===== src/rtl/ft_lockstep_monitor.sv =====
`default_nettype none
// ============================================================================
// ft_lockstep_monitor: pairs, compares and merges dual-core data requests.
// Revision: 1.0
// ============================================================================

module ft_lockstep_monitor #(
  parameter int TIMEOUT        = 8,
  parameter int RECOVER_CYCLES = 4
) (
  input  logic        clk_i,
  input  logic        rst_i,
  input  logic        c0_req_i,
  input  logic        c0_we_i,
  input  logic [31:0] c0_addr_i,
  input  logic [31:0] c0_wdata_i,
  input  logic [3:0]  c0_be_i,
  input  logic        c1_req_i,
  input  logic        c1_we_i,
  input  logic [31:0] c1_addr_i,
  input  logic [31:0] c1_wdata_i,
  input  logic [3:0]  c1_be_i,
  output logic        c_gnt_o,
  output logic        mem_req_o,
  output logic        mem_we_o,
  output logic [31:0] mem_addr_o,
  output logic [31:0] mem_wdata_o,
  output logic [3:0]  mem_be_o,
  input  logic        mem_gnt_i,
  output logic        error_o,
  output logic        halt_o,
  output logic        recover_o,
  output logic [15:0] err_count_o
);

  localparam int TW = $clog2(TIMEOUT + 1);
  localparam int RW = $clog2(RECOVER_CYCLES + 1);

  typedef enum logic [2:0] {
    S_IDLE    = 3'd0,
    S_COLLECT = 3'd1,
    S_CHECK   = 3'd2,
    S_ISSUE   = 3'd3,
    S_RECOVER = 3'd4
  } state_t;

  state_t      state_q, state_d;
  logic [TW-1:0] timer_q, timer_d;
  logic [RW-1:0] rcnt_q, rcnt_d;

  logic        v0_q, v0_d, v1_q, v1_d;
  logic        s0_we_q, s0_we_d, s1_we_q, s1_we_d;
  logic [31:0] s0_addr_q, s0_addr_d, s1_addr_q, s1_addr_d;
  logic [31:0] s0_wdata_q, s0_wdata_d, s1_wdata_q, s1_wdata_d;
  logic [3:0]  s0_be_q, s0_be_d, s1_be_q, s1_be_d;

  logic        error_q, error_d;
  logic [15:0] cnt_q, cnt_d;

  logic        lat0, lat1, clr, mismatch;

  // Write data only participates in the comparison for writes.
  assign mismatch = (s0_we_q != s1_we_q) || (s0_addr_q != s1_addr_q) ||
                    (s0_be_q != s1_be_q) || (s0_we_q && (s0_wdata_q != s1_wdata_q));

  always_comb begin
    state_d    = state_q;
    timer_d    = timer_q;
    rcnt_d     = rcnt_q;
    v0_d       = v0_q;
    v1_d       = v1_q;
    s0_we_d    = s0_we_q;
    s0_addr_d  = s0_addr_q;
    s0_wdata_d = s0_wdata_q;
    s0_be_d    = s0_be_q;
    s1_we_d    = s1_we_q;
    s1_addr_d  = s1_addr_q;
    s1_wdata_d = s1_wdata_q;
    s1_be_d    = s1_be_q;
    lat0       = 1'b0;
    lat1       = 1'b0;
    clr        = 1'b0;

    case (state_q)
      S_IDLE: begin
        lat0    = c0_req_i;
        lat1    = c1_req_i;
        timer_d = '0;
        if (c0_req_i && c1_req_i)
          state_d = S_CHECK;
        else if (c0_req_i || c1_req_i)
          state_d = S_COLLECT;
      end
      S_COLLECT: begin
        // An already-latched core is ignored until the pair completes.
        lat0    = c0_req_i && !v0_q;
        lat1    = c1_req_i && !v1_q;
        timer_d = timer_q + TW'(1);
        if (lat0 || lat1)
          state_d = S_CHECK;
        else if (timer_q == TW'(TIMEOUT - 1))
          state_d = S_RECOVER;
      end
      S_CHECK: begin
        state_d = mismatch ? S_RECOVER : S_ISSUE;
      end
      S_ISSUE: begin
        if (mem_gnt_i) begin
          clr     = 1'b1;
          state_d = S_IDLE;
        end
      end
      S_RECOVER: begin
        clr = 1'b1;
        if (rcnt_q == RW'(RECOVER_CYCLES - 1)) begin
          rcnt_d  = '0;
          state_d = S_IDLE;
        end else begin
          rcnt_d = rcnt_q + RW'(1);
        end
      end
      default: state_d = S_IDLE;
    endcase

    if (lat0) begin
      v0_d       = 1'b1;
      s0_we_d    = c0_we_i;
      s0_addr_d  = c0_addr_i;
      s0_wdata_d = c0_wdata_i;
      s0_be_d    = c0_be_i;
    end
    if (lat1) begin
      v1_d       = 1'b1;
      s1_we_d    = c1_we_i;
      s1_addr_d  = c1_addr_i;
      s1_wdata_d = c1_wdata_i;
      s1_be_d    = c1_be_i;
    end
    if (clr) begin
      v0_d       = 1'b0;
      v1_d       = 1'b0;
      s0_we_d    = 1'b0;
      s0_addr_d  = '0;
      s0_wdata_d = '0;
      s0_be_d    = '0;
      s1_we_d    = 1'b0;
      s1_addr_d  = '0;
      s1_wdata_d = '0;
      s1_be_d    = '0;
      timer_d    = '0;
    end

    error_d = (state_d == S_RECOVER) && (state_q != S_RECOVER);
    cnt_d   = (error_d && (cnt_q != 16'hFFFF)) ? cnt_q + 16'd1 : cnt_q;
  end

  always_ff @(posedge clk_i) begin
    if (rst_i) begin
      state_q    <= S_IDLE;
      timer_q    <= '0;
      rcnt_q     <= '0;
      v0_q       <= 1'b0;
      v1_q       <= 1'b0;
      s0_we_q    <= 1'b0;
      s0_addr_q  <= '0;
      s0_wdata_q <= '0;
      s0_be_q    <= '0;
      s1_we_q    <= 1'b0;
      s1_addr_q  <= '0;
      s1_wdata_q <= '0;
      s1_be_q    <= '0;
      error_q    <= 1'b0;
      cnt_q      <= '0;
    end else begin
      state_q    <= state_d;
      timer_q    <= timer_d;
      rcnt_q     <= rcnt_d;
      v0_q       <= v0_d;
      v1_q       <= v1_d;
      s0_we_q    <= s0_we_d;
      s0_addr_q  <= s0_addr_d;
      s0_wdata_q <= s0_wdata_d;
      s0_be_q    <= s0_be_d;
      s1_we_q    <= s1_we_d;
      s1_addr_q  <= s1_addr_d;
      s1_wdata_q <= s1_wdata_d;
      s1_be_q    <= s1_be_d;
      error_q    <= error_d;
      cnt_q      <= cnt_d;
    end
  end

  logic issue;
  assign issue       = (state_q == S_ISSUE);
  assign mem_req_o   = issue;
  assign mem_we_o    = issue && s0_we_q;
  assign mem_addr_o  = issue ? s0_addr_q  : 32'd0;
  assign mem_wdata_o = issue ? s0_wdata_q : 32'd0;
  assign mem_be_o    = issue ? s0_be_q    : 4'd0;
  // A pair aborted by reset must never see a grant.
  assign c_gnt_o     = issue && mem_gnt_i && !rst_i;
  assign halt_o      = (state_q == S_RECOVER);
  assign recover_o   = (state_q == S_RECOVER) && (rcnt_q == RW'(RECOVER_CYCLES - 1));
  assign error_o     = error_q;
  assign err_count_o = cnt_q;

endmodule

`default_nettype wire


===== config.mk =====
export PLATFORM = asap7
export DESIGN_NAME = ft_lockstep_monitor
export DESIGN_NICKNAME = d
export VERILOG_FILES = /design/src/rtl/ft_lockstep_monitor.sv
export SDC_FILE = /design/constraint.sdc
export NUM_CORES = 1
export LEC_CHECK = 0
export BUFFER_PORTS_ARGS = -buffer_cell BUFx2_ASAP7_75t_R
export CORE_MARGIN = 1.2
export CORE_UTILIZATION = 35
export CORNER = BC
export CTS_BUF_LIST = BUFx4_ASAP7_75t_R BUFx8_ASAP7_75t_R
export CTS_CLUSTER_DIAMETER = 30
export CTS_CLUSTER_SIZE = 20
export DETAILED_ROUTE_END_ITERATION = 12
export GPL_TIMING_DRIVEN = 0
export PLACE_DENSITY = 0.59
export SLEW_MARGIN = 20
export SYNTH_ARGS = -nofsm -noshare
export SYNTH_HDL_FRONTEND = slang
export SYNTH_SLANG_ARGS = --single-unit

===== constraint.sdc =====
# times in ps, capacitances in fF
create_clock -name clk_i -period 464 [get_ports clk_i]
set_input_delay 46.4 -clock clk_i [delete_from_list [all_inputs] [get_ports clk_i]]
set_output_delay 46.4 -clock clk_i [all_outputs]
set_load 10 [all_outputs]

==> flow_metrics.py, run 1 <==
metrics = {
    "yosys": {
        "synthCells": 859,
        "synth.distinct_cells": 31,
        "postSynthAreaPerCell_um2": 0.1373,
        "synth_seq_cells": 167,
        "syn_area_um2": 117.9,
        "ys_warn_count": 1,
        "synth_nets": 1002,
        "seq_area_frac_synth": 0.4130,
    },
    "cts": {
        "tritoncts": "done",
        "clk_pin_slew_ps": 17,
        "numCtsBuffers": 17,
        "htree_levels": 4,
        "root_buffer": "BUFx4",
        "clock_path_buffers": 2,
        "cts.sinks": 167,
        "clk_latency_ps": 62,
    },
    "power_and_ir_drop": {
        "power_w": 0.001753,
        "p_leak_nw": 90.89,
        "ir_worst_vdd_uv": 3069,
        "power.density_nw_per_um2": 12090,
    },
    "die": {
        "num_rows": 67,
        "dieArea_um2": 430.8,
        "die_y_um": 20.76,
        "boundaryPins": 233,
        "core_um2": 331.2,
        "start_util": 0.3561,
        "die_w_um": 20.76,
    },
    "drt": {
        "wl_m3_um": 1393,
        "via_per_inst": 7.068,
        "drtIter0Drc": 240,
        "wire_per_inst_um": 2.514,
        "wl_m2_um": 1378,
        "drc": 0,
        "drt_wl_total_um": 3220,
        "wl_m4_um": 298,
        "ant_nets": 0,
        "vias": 9054,
        "detail_route.first_pass.iterations": 4,
    },
    "placed_design": {
        "place_congestion": 0.5660,
        "dp_slack_ps": 166.3,
        "dp_hpwl_um": 2538,
        "io_buffers": 232,
    },
    "worst_setup_path": {
        "cp_max_fo": 10,
        "worst_setup_path_end_kind": "output pin",
        "crit_required_ps": 418,
        "cp-start-kind": "flip-flop",
        "crit_type": "flip-flop to output pin",
        "crit_arrival_ps": 267,
    },
    "timing": {
        "tightest_slew_ps": 54.29,
        "drv_slew": 0,
        "fin_crit_ps": 313.4,
        "finalHoldViolCount": 0,
        "finalSetupViolCount": 0,
        "max_freq_mhz": 3191,
        "worst_slack_ps": 150.6,
        "relSlewSlack": 0.8303,
        "rsz0062_at_grt": "false",
        "setup_tns_ps": 0,
        "period_share": 0.6754,
        "skew_ps": 5.158,
    },
    "global_routing": {
        "grt_max_degree": 17,
        "grt_use_total": 0.08897,
        "grt_pass1_vias": 8402,
        "grt_pass1_wl_um": 4732,
        "overflow": 0,
    },
    "finish": {
        "layout.nets": 1277,
        "antennaDiodeCount": 0,
        "final_layout_size_suffix_gt1_frac": 0.5240,
        "final_common_cell": "BUFx2",
        "layout_common_cells": "313 x BUFx2, 167 x DFFHQNx1, 156 x NAND2x1",
        "syn_to_final_growth_pct": 22.92,
    },
    "worst_hold_path": {
        "holdCritPathClass": "input pin to flip-flop",
    },
    "status": {
        "outcome": "finished clean",
    },
    "flow_run": {
        "cap_viol_max_count": 0,
    },
}
## critical path, stage by stage (launching register included)
cell	delay, ps
DFFHQNx1	36
BUFx2	23
INVx1	11
OR3x1	20
BUFx2	28
BUFx2	37
NOR2x1	14
BUFx2	28
## logic make-up after synthesis
logic type             Yosys count  synth area share
XOR/XNOR                        66           0.08976
flip-flops                     167            0.4130
buffers and inverters          108           0.05786
AO/OA/AOI/OAI                  193            0.1898
AND/OR/NAND/NOR                325            0.2496
## area by class of cell
cell class / count / area [um^2]
Fill cell: 1737 / 186.2
Sequential cell: 167 / 48.70
Inverter: 48 / 2.114
Multi-Input combinational cell: 584 / 62.40
Clock buffer: 18 / 3.003
Timing Repair Buffer: 256 / 18.66
Buffer: 60 / 4.709
Clock inverter: 14 / 1.458
Tap cell: 134 / 3.907
## Yosys cell counts
| library cell | instances | area share |
|---|---|---|
| NAND2x2 | 2 | 0.0025 |
| OA211x2 | 143 | 0.14 |
| OR3x1 | 9 | 0.0067 |
| AO21x1 | 19 | 0.014 |
| AND2x2 | 19 | 0.014 |
| NOR2x1 | 78 | 0.058 |
| OR3x2 | 1 | 0.00087 |
| AOI21x1 | 2 | 0.0020 |
| OA22x2 | 1 | 0.0012 |
| OR4x1 | 17 | 0.015 |
| AND4x1 | 9 | 0.0078 |
| AO221x1 | 4 | 0.0049 |
| OR2x2 | 1 | 0.00074 |
| DFFHQNx1 | 167 | 0.41 |
| BUFx6f | 2 | 0.0025 |
| BUFx12f | 1 | 0.0022 |
| OA21x2 | 8 | 0.0069 |
| AND5x1 | 1 | 0.00099 |
| AO22x1 | 7 | 0.0078 |
| NAND2x1 | 156 | 0.12 |
| XNOR2x2 | 17 | 0.023 |
| AND3x2 | 10 | 0.0087 |
| OAI22x1 | 6 | 0.0074 |
| INVx1 | 47 | 0.017 |
| BUFx2 | 57 | 0.035 |
| AO211x2 | 1 | 0.0020 |
| OAI21x1 | 2 | 0.0020 |
| AND3x1 | 11 | 0.0082 |
| XOR2x2 | 49 | 0.067 |
| OR5x1 | 11 | 0.011 |
| INVx2 | 1 | 0.00049 |
## flip-flops by register name, indices dropped and copies added, names as in the netlist, 4 cells and up
| register | cells |
|---|---|
| s0_wdata_q | 32 |
| err_count_o | 16 |
| s1_addr_q | 32 |
| s1_wdata_q | 32 |
| timer_q | 4 |
| s0_addr_q | 32 |
| s1_be_q | 4 |
| s0_be_q | 4 |
## worst paths after layout
kind / startpoint / end / depth (start not counted) / slack (ps)
setup / recovery: state_q[2] / mem_wdata_o[24] / 7 / 151
setup reg to reg: state_q[2] / s0_addr_q[25] / 10 / 172
hold / removal: c0_wdata_i[26] / s0_wdata_q[26] / 2 / 4
hold reg to reg: rcnt_q[2] / state_q[2] / 2 / 48
## per-layer routing
metal | GRT usage | share of wire | vias to the layer above
M1 | - | - | 3508
M2 | 0.2121 | 0.43 | 4891
M3 | 0.1577 | 0.43 | 520
M4 | 0.03534 | 0.093 | 133
M5 | 0.03322 | 0.046 | 2
M6 | 0 | 0 | 0
M7 | 0 | 0 | -
## report_power, final
part | internal, W | switching [W] | total, W
sequential | 0.000679 | 0.0000945 | 0.000774
combinational | 0.000313 | 0.000255 | 0.000568
clock | 0.000186 | 0.000225 | 0.000411
## repair_timing
action / 4_1_cts / 5_1_grt
hold endpoints to repair: 3 / 23
setup buffers: 0 / 0
endpoints found under the setup margin: 0 / 0
resized for setup: 0 / 0
hold buffers: 1 / 23
## through the flow
step                std cells    util  cell area [um^2]  hold WS, ps
floorplan                 859       -             117.9        41.13
global placement         1225  0.4190             138.7        48.22
detailed placement       1225  0.4190             138.7        48.79
CTS                      1258  0.4327             143.3       0.5933
global route             1281  0.4377             145.0      0.02161
finish                   1281  0.4377             145.0        4.156
Note: power is estimated with default switching activity, not from simulation.
==> run 2: changes to the inputs <==
- PLACE_DENSITY: 0.59 -> 0.61
- clock period: 464 -> 260 ps (I/O delays scaled with it)
==> flow_metrics.py, run 2 (synthesis gave the netlist of run 1 again) <==
metrics = {
    "status": {
        "outcome": "complete, but fails checks",
        "violations": "negative setup slack",
    },
    "cts": {
        "htree_levels": 4,
        "clock_path_buffers": 2,
        "clk_pin_slew_ps": 16,
        "root_buffer": "BUFx4",
        "cts.sinks": 167,
        "tritoncts": "done",
        "numCtsBuffers": 17,
        "clk_latency_ps": 64,
    },
    "worst_setup_path": {
        "ff2ff_path_depth": 9,
        "worst_setup_path_end_kind": "flip-flop",
        "cp_max_fo": 10,
        "crit_arrival_ps": 326,
        "crit_type": "flip-flop to flip-flop",
        "crit_required_ps": 311,
        "worstReg2RegEnd": "err_count_o[10]",
        "r2r_start": "s0_wdata_q[27]",
        "ff2ff_setup_slack_ps": -15,
        "cp-start-kind": "flip-flop",
    },
    "placed_design": {
        "dp_hpwl_um": 2523,
        "io_buffers": 232,
        "dp_cells": 1225,
        "place_congestion": 0.5648,
        "place_area_um2": 138.7,
    },
    "global_routing": {
        "grt_max_degree": 17,
        "grt_pass1_wl_um": 5051,
        "grt_use_total": 0.09316,
        "overflow": 0,
        "grt_pass1_vias": 9639,
    },
    "flow_run": {
        "cap_viol_max_count": 0,
    },
    "timing": {
        "tightest_slew_ps": 57.80,
        "worst_slack_ps": -15.23,
        "setup_tns_ps": -165.1,
        "finalHoldViolCount": 0,
        "rsz0062_at_grt": "true",
        "finalSetupViolCount": 15,
        "skew_ps": 6.975,
        "drv_slew": 0,
        "max_freq_mhz": 3633,
        "relSlewSlack": 0.8194,
        "fin_crit_ps": 275.2,
        "period_share": 1.059,
    },
    "finish": {
        "final_area_um2": 172.6,
        "final_layout_size_suffix_gt1_frac": 0.6321,
        "final_common_cell": "BUFx2",
        "layout.nets": 1566,
        "multi_input_area_um2": 63.19,
        "layoutNonFillerInstCount": 1569,
        "register_area_um2": 48.71,
        "fillCellCount": 1664,
        "layout_common_cells": "494 x BUFx2, 166 x DFFHQNx1, 156 x NAND2x1",
        "antennaDiodeCount": 0,
        "syn_to_final_growth_pct": 46.35,
    },
    "die": {
        "dieArea_um2": 430.8,
        "boundaryPins": 233,
        "start_util": 0.3561,
        "die_w_um": 20.76,
        "die_y_um": 20.76,
        "core_um2": 331.2,
        "num_rows": 67,
    },
    "drt": {
        "wire_per_inst_um": 2.175,
        "drc": 0,
        "drt_wl_total_um": 3412,
        "ant_nets": 0,
        "drtIter0Drc": 140,
        "detail_route.first_pass.iterations": 4,
        "via_per_inst": 6.596,
        "vias": 10350,
    },
    "power_and_ir_drop": {
        "p_int_w": 0.002260,
        "p_leak_nw": 117.9,
        "swShare": 0.3167,
        "power_w": 0.003308,
        "p_comb_frac": 0.352,
        "power.density_nw_per_um2": 19170,
        "p_seq_frac": 0.417,
        "pwr-share-clk": 0.231,
        "ir_worst_vdd_uv": 5350,
        "switchingPower_w": 0.001048,
    },
    "worst_hold_path": {
        "min_to": "s0_wdata_q[0]",
        "holdPathStages": 4,
        "min-delay-start": "c0_wdata_i[0]",
        "holdCritPathClass": "input pin to flip-flop",
    },
}
run 2: changes by cell type in the layout (fill, tap and decap cells not counted), moves of 7 or more:
cell / previous run / this run
BUFx12f: 1 / 9
BUFx2: 313 / 494
BUFx3: 0 / 51
BUFx4f: 0 / 7
BUFx6f: 2 / 43
NOR2x1: 78 / 65
NOR2x2: 0 / 13
run 2: timing repair:
item / CTS / global route
hold endpoints to repair: 147 / 18
setup endpoints to repair: 221 / 108
gates resized for setup: 86 / 131
cloned: 0 / 6
pin swaps: 2 / 2
setup buffers: 18 / 7
hold buffers: 255 / 29
run 2: layout make-up:
class	count	area share
multi-input cells	584	0.3661
flip-flops and latches	167	0.2823
repair buffers	547	0.2572
plain buffers	58	0.03329
well taps	134	0.02264
clock buffers	21	0.02087
inverters	48	0.01267
clock inverters	10	0.004984
run 2: worst max path at each step:
stage / to / slack [ps] / cells past startpoint / start
floorplan: err_count_o[9] / -6 / 9 / err_count_o[0]
global placement: s0_addr_q[26] / -36 / 10 / state_q[2]
detailed placement: s0_addr_q[22] / -38 / 10 / state_q[2]
CTS: err_count_o[11] / -12 / 9 / s0_wdata_q[27]
global route: err_count_o[5] / -20 / 9 / s0_wdata_q[27]
finish: err_count_o[10] / -15 / 9 / s0_wdata_q[27]
run 2: routing by layer:
layer | global-route usage | vias up | routed length [um]
M1 | - | 4085 | -
M2 | 0.2210 | 5508 | 1414
M3 | 0.1704 | 621 | 1528
M4 | 0.03399 | 133 | 320
M5 | 0.03182 | 2 | 148
M6 | 0 | 0 | 1
M7 | 0 | - | 0
run 2: per-stage QoR:
| step | util | hold WS, ps | setup slack (ps) |
|---|---|---|---|
| after floorplan | - | 20.73 | -6.316 |
| after global placement | 0.4190 | 40.86 | -35.60 |
| after detailed placement | 0.4190 | 40.57 | -37.74 |
| after CTS | 0.4976 | -15.83 | -11.57 |
| after global routing | 0.5212 | 1.477 | -20.02 |
| final | 0.5212 | 5.040 | -15.23 |
run 2: critical path, stage by stage (launching register included):
cell,delay [ps]
DFFHQNx1,46
XOR2x2,23
OR4x1,27
OR5x1,28
OR4x1,31
AND2x2,18
OA211x2,32
BUFx12f,21
NAND2x1,10
AND3x2,20
run 2: power by group through the flow:
stage / Combinational, W / Clock (W) / Sequential (W)
2_1_floorplan: 0.000843 / 0 / 0.00139
3_3_place_gp: 0.000999 / 0 / 0.00141
3_5_place_dp: 0.000999 / 0 / 0.00141
4_1_cts: 0.00113 / 0.000768 / 0.00138
5_1_grt: 0.00122 / 0.000796 / 0.00139
6_report: 0.00117 / 0.000764 / 0.00138
==> run 3: changes to the inputs <==
- ABC_AREA: unset -> 1
- PLACE_DENSITY: 0.61 -> 0.6
==> flow_metrics.py, run 3 <==
metrics = {
    "power_and_ir_drop": {
        "p_leak_nw": 127.6,
        "power.density_nw_per_um2": 16770,
        "ir_worst_vdd_uv": 5100,
        "power_w": 0.003164,
    },
    "placed_design": {
        "dp_hpwl_um": 2636,
        "dp_cells": 1540,
        "place_congestion": 0.5413,
        "io_buffers": 231,
    },
    "yosys": {
        "syn_area_um2": 140.6,
        "synthCells": 1163,
        "yosysMostFrequentCell": "AND2x2",
        "synthTopCellsByCount": "283 x AND2x2, 167 x DFFHQNx1, 144 x AO21x1",
        "synth_seq_cells": 167,
        "synth_top_cell_area_share": 0.3464,
        "synth_top_area_cell": "DFFHQNx1",
        "synth_nets": 1306,
        "synth-main-ff-cell": "DFFHQNx1",
        "synth.distinct_cells": 34,
        "synth.area.top_cells": "DFFHQNx1 35%, AND2x2 18%, AO21x1 9.0%",
        "seq_area_frac_synth": 0.3464,
        "postSynthAreaPerCell_um2": 0.1209,
        "async_flop_share": 0,
        "ys_warn_count": 1,
    },
    "drt": {
        "drc": 0,
        "ant_nets": 0,
        "wire_per_inst_um": 1.882,
        "via_per_inst": 5.772,
        "vias": 10730,
        "drtIter0Drc": 175,
        "drt_wl_total_um": 3499,
        "detail_route.first_pass.iterations": 4,
    },
    "worst_setup_path": {
        "critPathMaxStageDelay_ps": 43,
        "endpoint": "mem_addr_o[31]",
        "r2r_start": "state_q[2]",
        "crit_arrival_ps": 223,
        "crit_required_ps": 234,
        "critPathLaunch": "state_q[1]",
        "crit_cells": 7,
        "crit_buf_inv": 4,
        "path_delay_family": "buffers and inverters",
        "worst_setup_path_end_kind": "output pin",
        "ff2ff_setup_slack_ps": 11,
        "ff2ff_path_depth": 10,
        "worstReg2RegEnd": "s1_wdata_q[14]",
        "cp-start-kind": "flip-flop",
        "crit_slowest_cell": "DFFHQNx1",
        "path_cells": "INVx2 > NAND2x2 > NOR2x2 > BUFx3 > BUFx6f > AND2x2 > BUFx2",
        "cp_max_fo": 10,
        "crit_type": "flip-flop to output pin",
    },
    "timing": {
        "setup_tns_ps": 0,
        "period_share": 0.9583,
        "drv_slew": 0,
        "tightest_slew_ps": 62.19,
        "max_freq_mhz": 4013,
        "fin_crit_ps": 249.2,
        "rsz0062_at_grt": "true",
        "finalSetupViolCount": 0,
        "skew_ps": 5.195,
        "finalHoldViolCount": 0,
        "relSlewSlack": 0.8057,
    },
    "die": {
        "num_rows": 73,
        "dieArea_um2": 503.6,
        "die_y_um": 22.44,
        "boundaryPins": 233,
        "start_util": 0.3570,
        "die_w_um": 22.44,
        "core_um2": 393.8,
    },
    "cts": {
        "clk_latency_ps": 63,
        "numCtsBuffers": 17,
        "root_buffer": "BUFx4",
        "clk_pin_slew_ps": 14,
        "clock_path_buffers": 2,
        "cts.sinks": 167,
        "tritoncts": "done",
        "htree_levels": 4,
    },
    "flow_run": {
        "cap_viol_max_count": 0,
    },
    "global_routing": {
        "grt_use_total": 0.08477,
        "overflow": 0,
        "grt_pass1_wl_um": 5405,
        "grt_pass1_vias": 10610,
        "grt_max_degree": 17,
    },
    "finish": {
        "antennaDiodeCount": 0,
        "syn_to_final_growth_pct": 34.16,
        "layout.nets": 1843,
        "final_layout_size_suffix_gt1_frac": 0.6019,
        "final_common_cell": "BUFx2",
        "layout_common_cells": "510 x BUFx2, 283 x AND2x2, 164 x DFFHQNx1",
        "layoutNonFillerInstCount": 1859,
        "fillCellCount": 2091,
    },
    "status": {
        "outcome": "finished clean",
    },
    "worst_hold_path": {
        "holdCritPathClass": "input pin to flip-flop",
    },
}
run 3: changes by cell type after synthesis, moves of 46 or more:
cell,delta
AND2x2,+264
AO21x1,+125
INVx1,+66
NAND2x1,-65
NOR2x1,+46
OA211x2,-140
run 3: stage by stage:
step	setup slack, ps	utilization	area (um^2)	hold WS (ps)
finish	10.84	0.4790	188.6	4.431
global route	-0.4849	0.4790	188.6	0.1448
CTS	0.2471	0.4740	186.7	0.01632
detailed placement	-8.622	0.4106	161.7	43.20
global placement	-12.60	0.4106	161.7	43.05
floorplan	21.57	-	140.6	37.05
run 3: routing by layer:
| layer | share of wire | GRT usage | wire length (um) |
|---|---|---|---|
| M6 | 0 | 0 | 0 |
| M5 | 0.041 | 0.02636 | 145 |
| M2 | 0.42 | 0.1900 | 1470 |
| M7 | 0 | 0 | 0 |
| M3 | 0.46 | 0.1660 | 1623 |
| M4 | 0.074 | 0.03178 | 260 |
run 3: cell families (layout without fill, tap and decap cells):
kind of cell    after synthesis  count (layout)  share of synthesized area
simple gates                527             528                     0.3366
compound gates              182             182                     0.1220
buf+inv                     178             727                    0.07072
flops                       167             167                     0.3464
xor+xnor                    109             109                     0.1243
run 3: where the power goes:
part           internal, W  switching [W]  leakage [nW]
combinational     0.000645       0.000544          96.6
sequential         0.00113      0.0000980          27.4
clock             0.000364       0.000383          3.60
run 3: repair_timing:
item / 4_1_cts / 5_1_grt
gates resized for setup: 31 / 37
setup endpoints to repair: 113 / 131
pin swaps: 1 / 1
gates cloned: 3 / 0
setup buffers: 6 / 1
hold endpoints to repair: 143 / 19
hold buffers: 259 / 18
run 3: area by class of cell:
cell class / count / area [um^2] / share of cell area
Clock buffer: 21 / 3.455 / 0.01832
Buffer: 57 / 4.768 / 0.02528
Timing Repair Buffer: 517 / 38.53 / 0.2043
Sequential cell: 167 / 48.74 / 0.2584
Tap cell: 146 / 4.257 / 0.02257
Multi-Input combinational cell: 819 / 82.22 / 0.4359
Inverter: 121 / 5.555 / 0.02945
Clock inverter: 11 / 1.094 / 0.005797
run 3: how the worst min path moves through the flow:
| stage | startpoint | endpoint | cells past startpoint |
|---|---|---|---|
| 6_report | c1_addr_i[3] | s1_addr_q[3] | 4 |
| 5_1_grt | c1_addr_i[3] | s1_addr_q[3] | 4 |
| 4_1_cts | c0_addr_i[1] | s0_addr_q[1] | 4 |
| 3_5_place_dp | rcnt_q[2] | rcnt_q[2] | 2 |
| 3_3_place_gp | rcnt_q[2] | rcnt_q[2] | 2 |
| 2_1_floorplan | mem_gnt_i | state_q[0] | 2 |
run 3: worst register-to-register path, stage delays in order (launching register included):
cell	delay [ps]
DFFHQNx2	47
BUFx3	21
INVx1	11
AND3x1	18
BUFx2	17
INVx1	12
OA211x2	28
BUFx3	19
BUFx4f	22
BUFx2	29
AND2x2	19
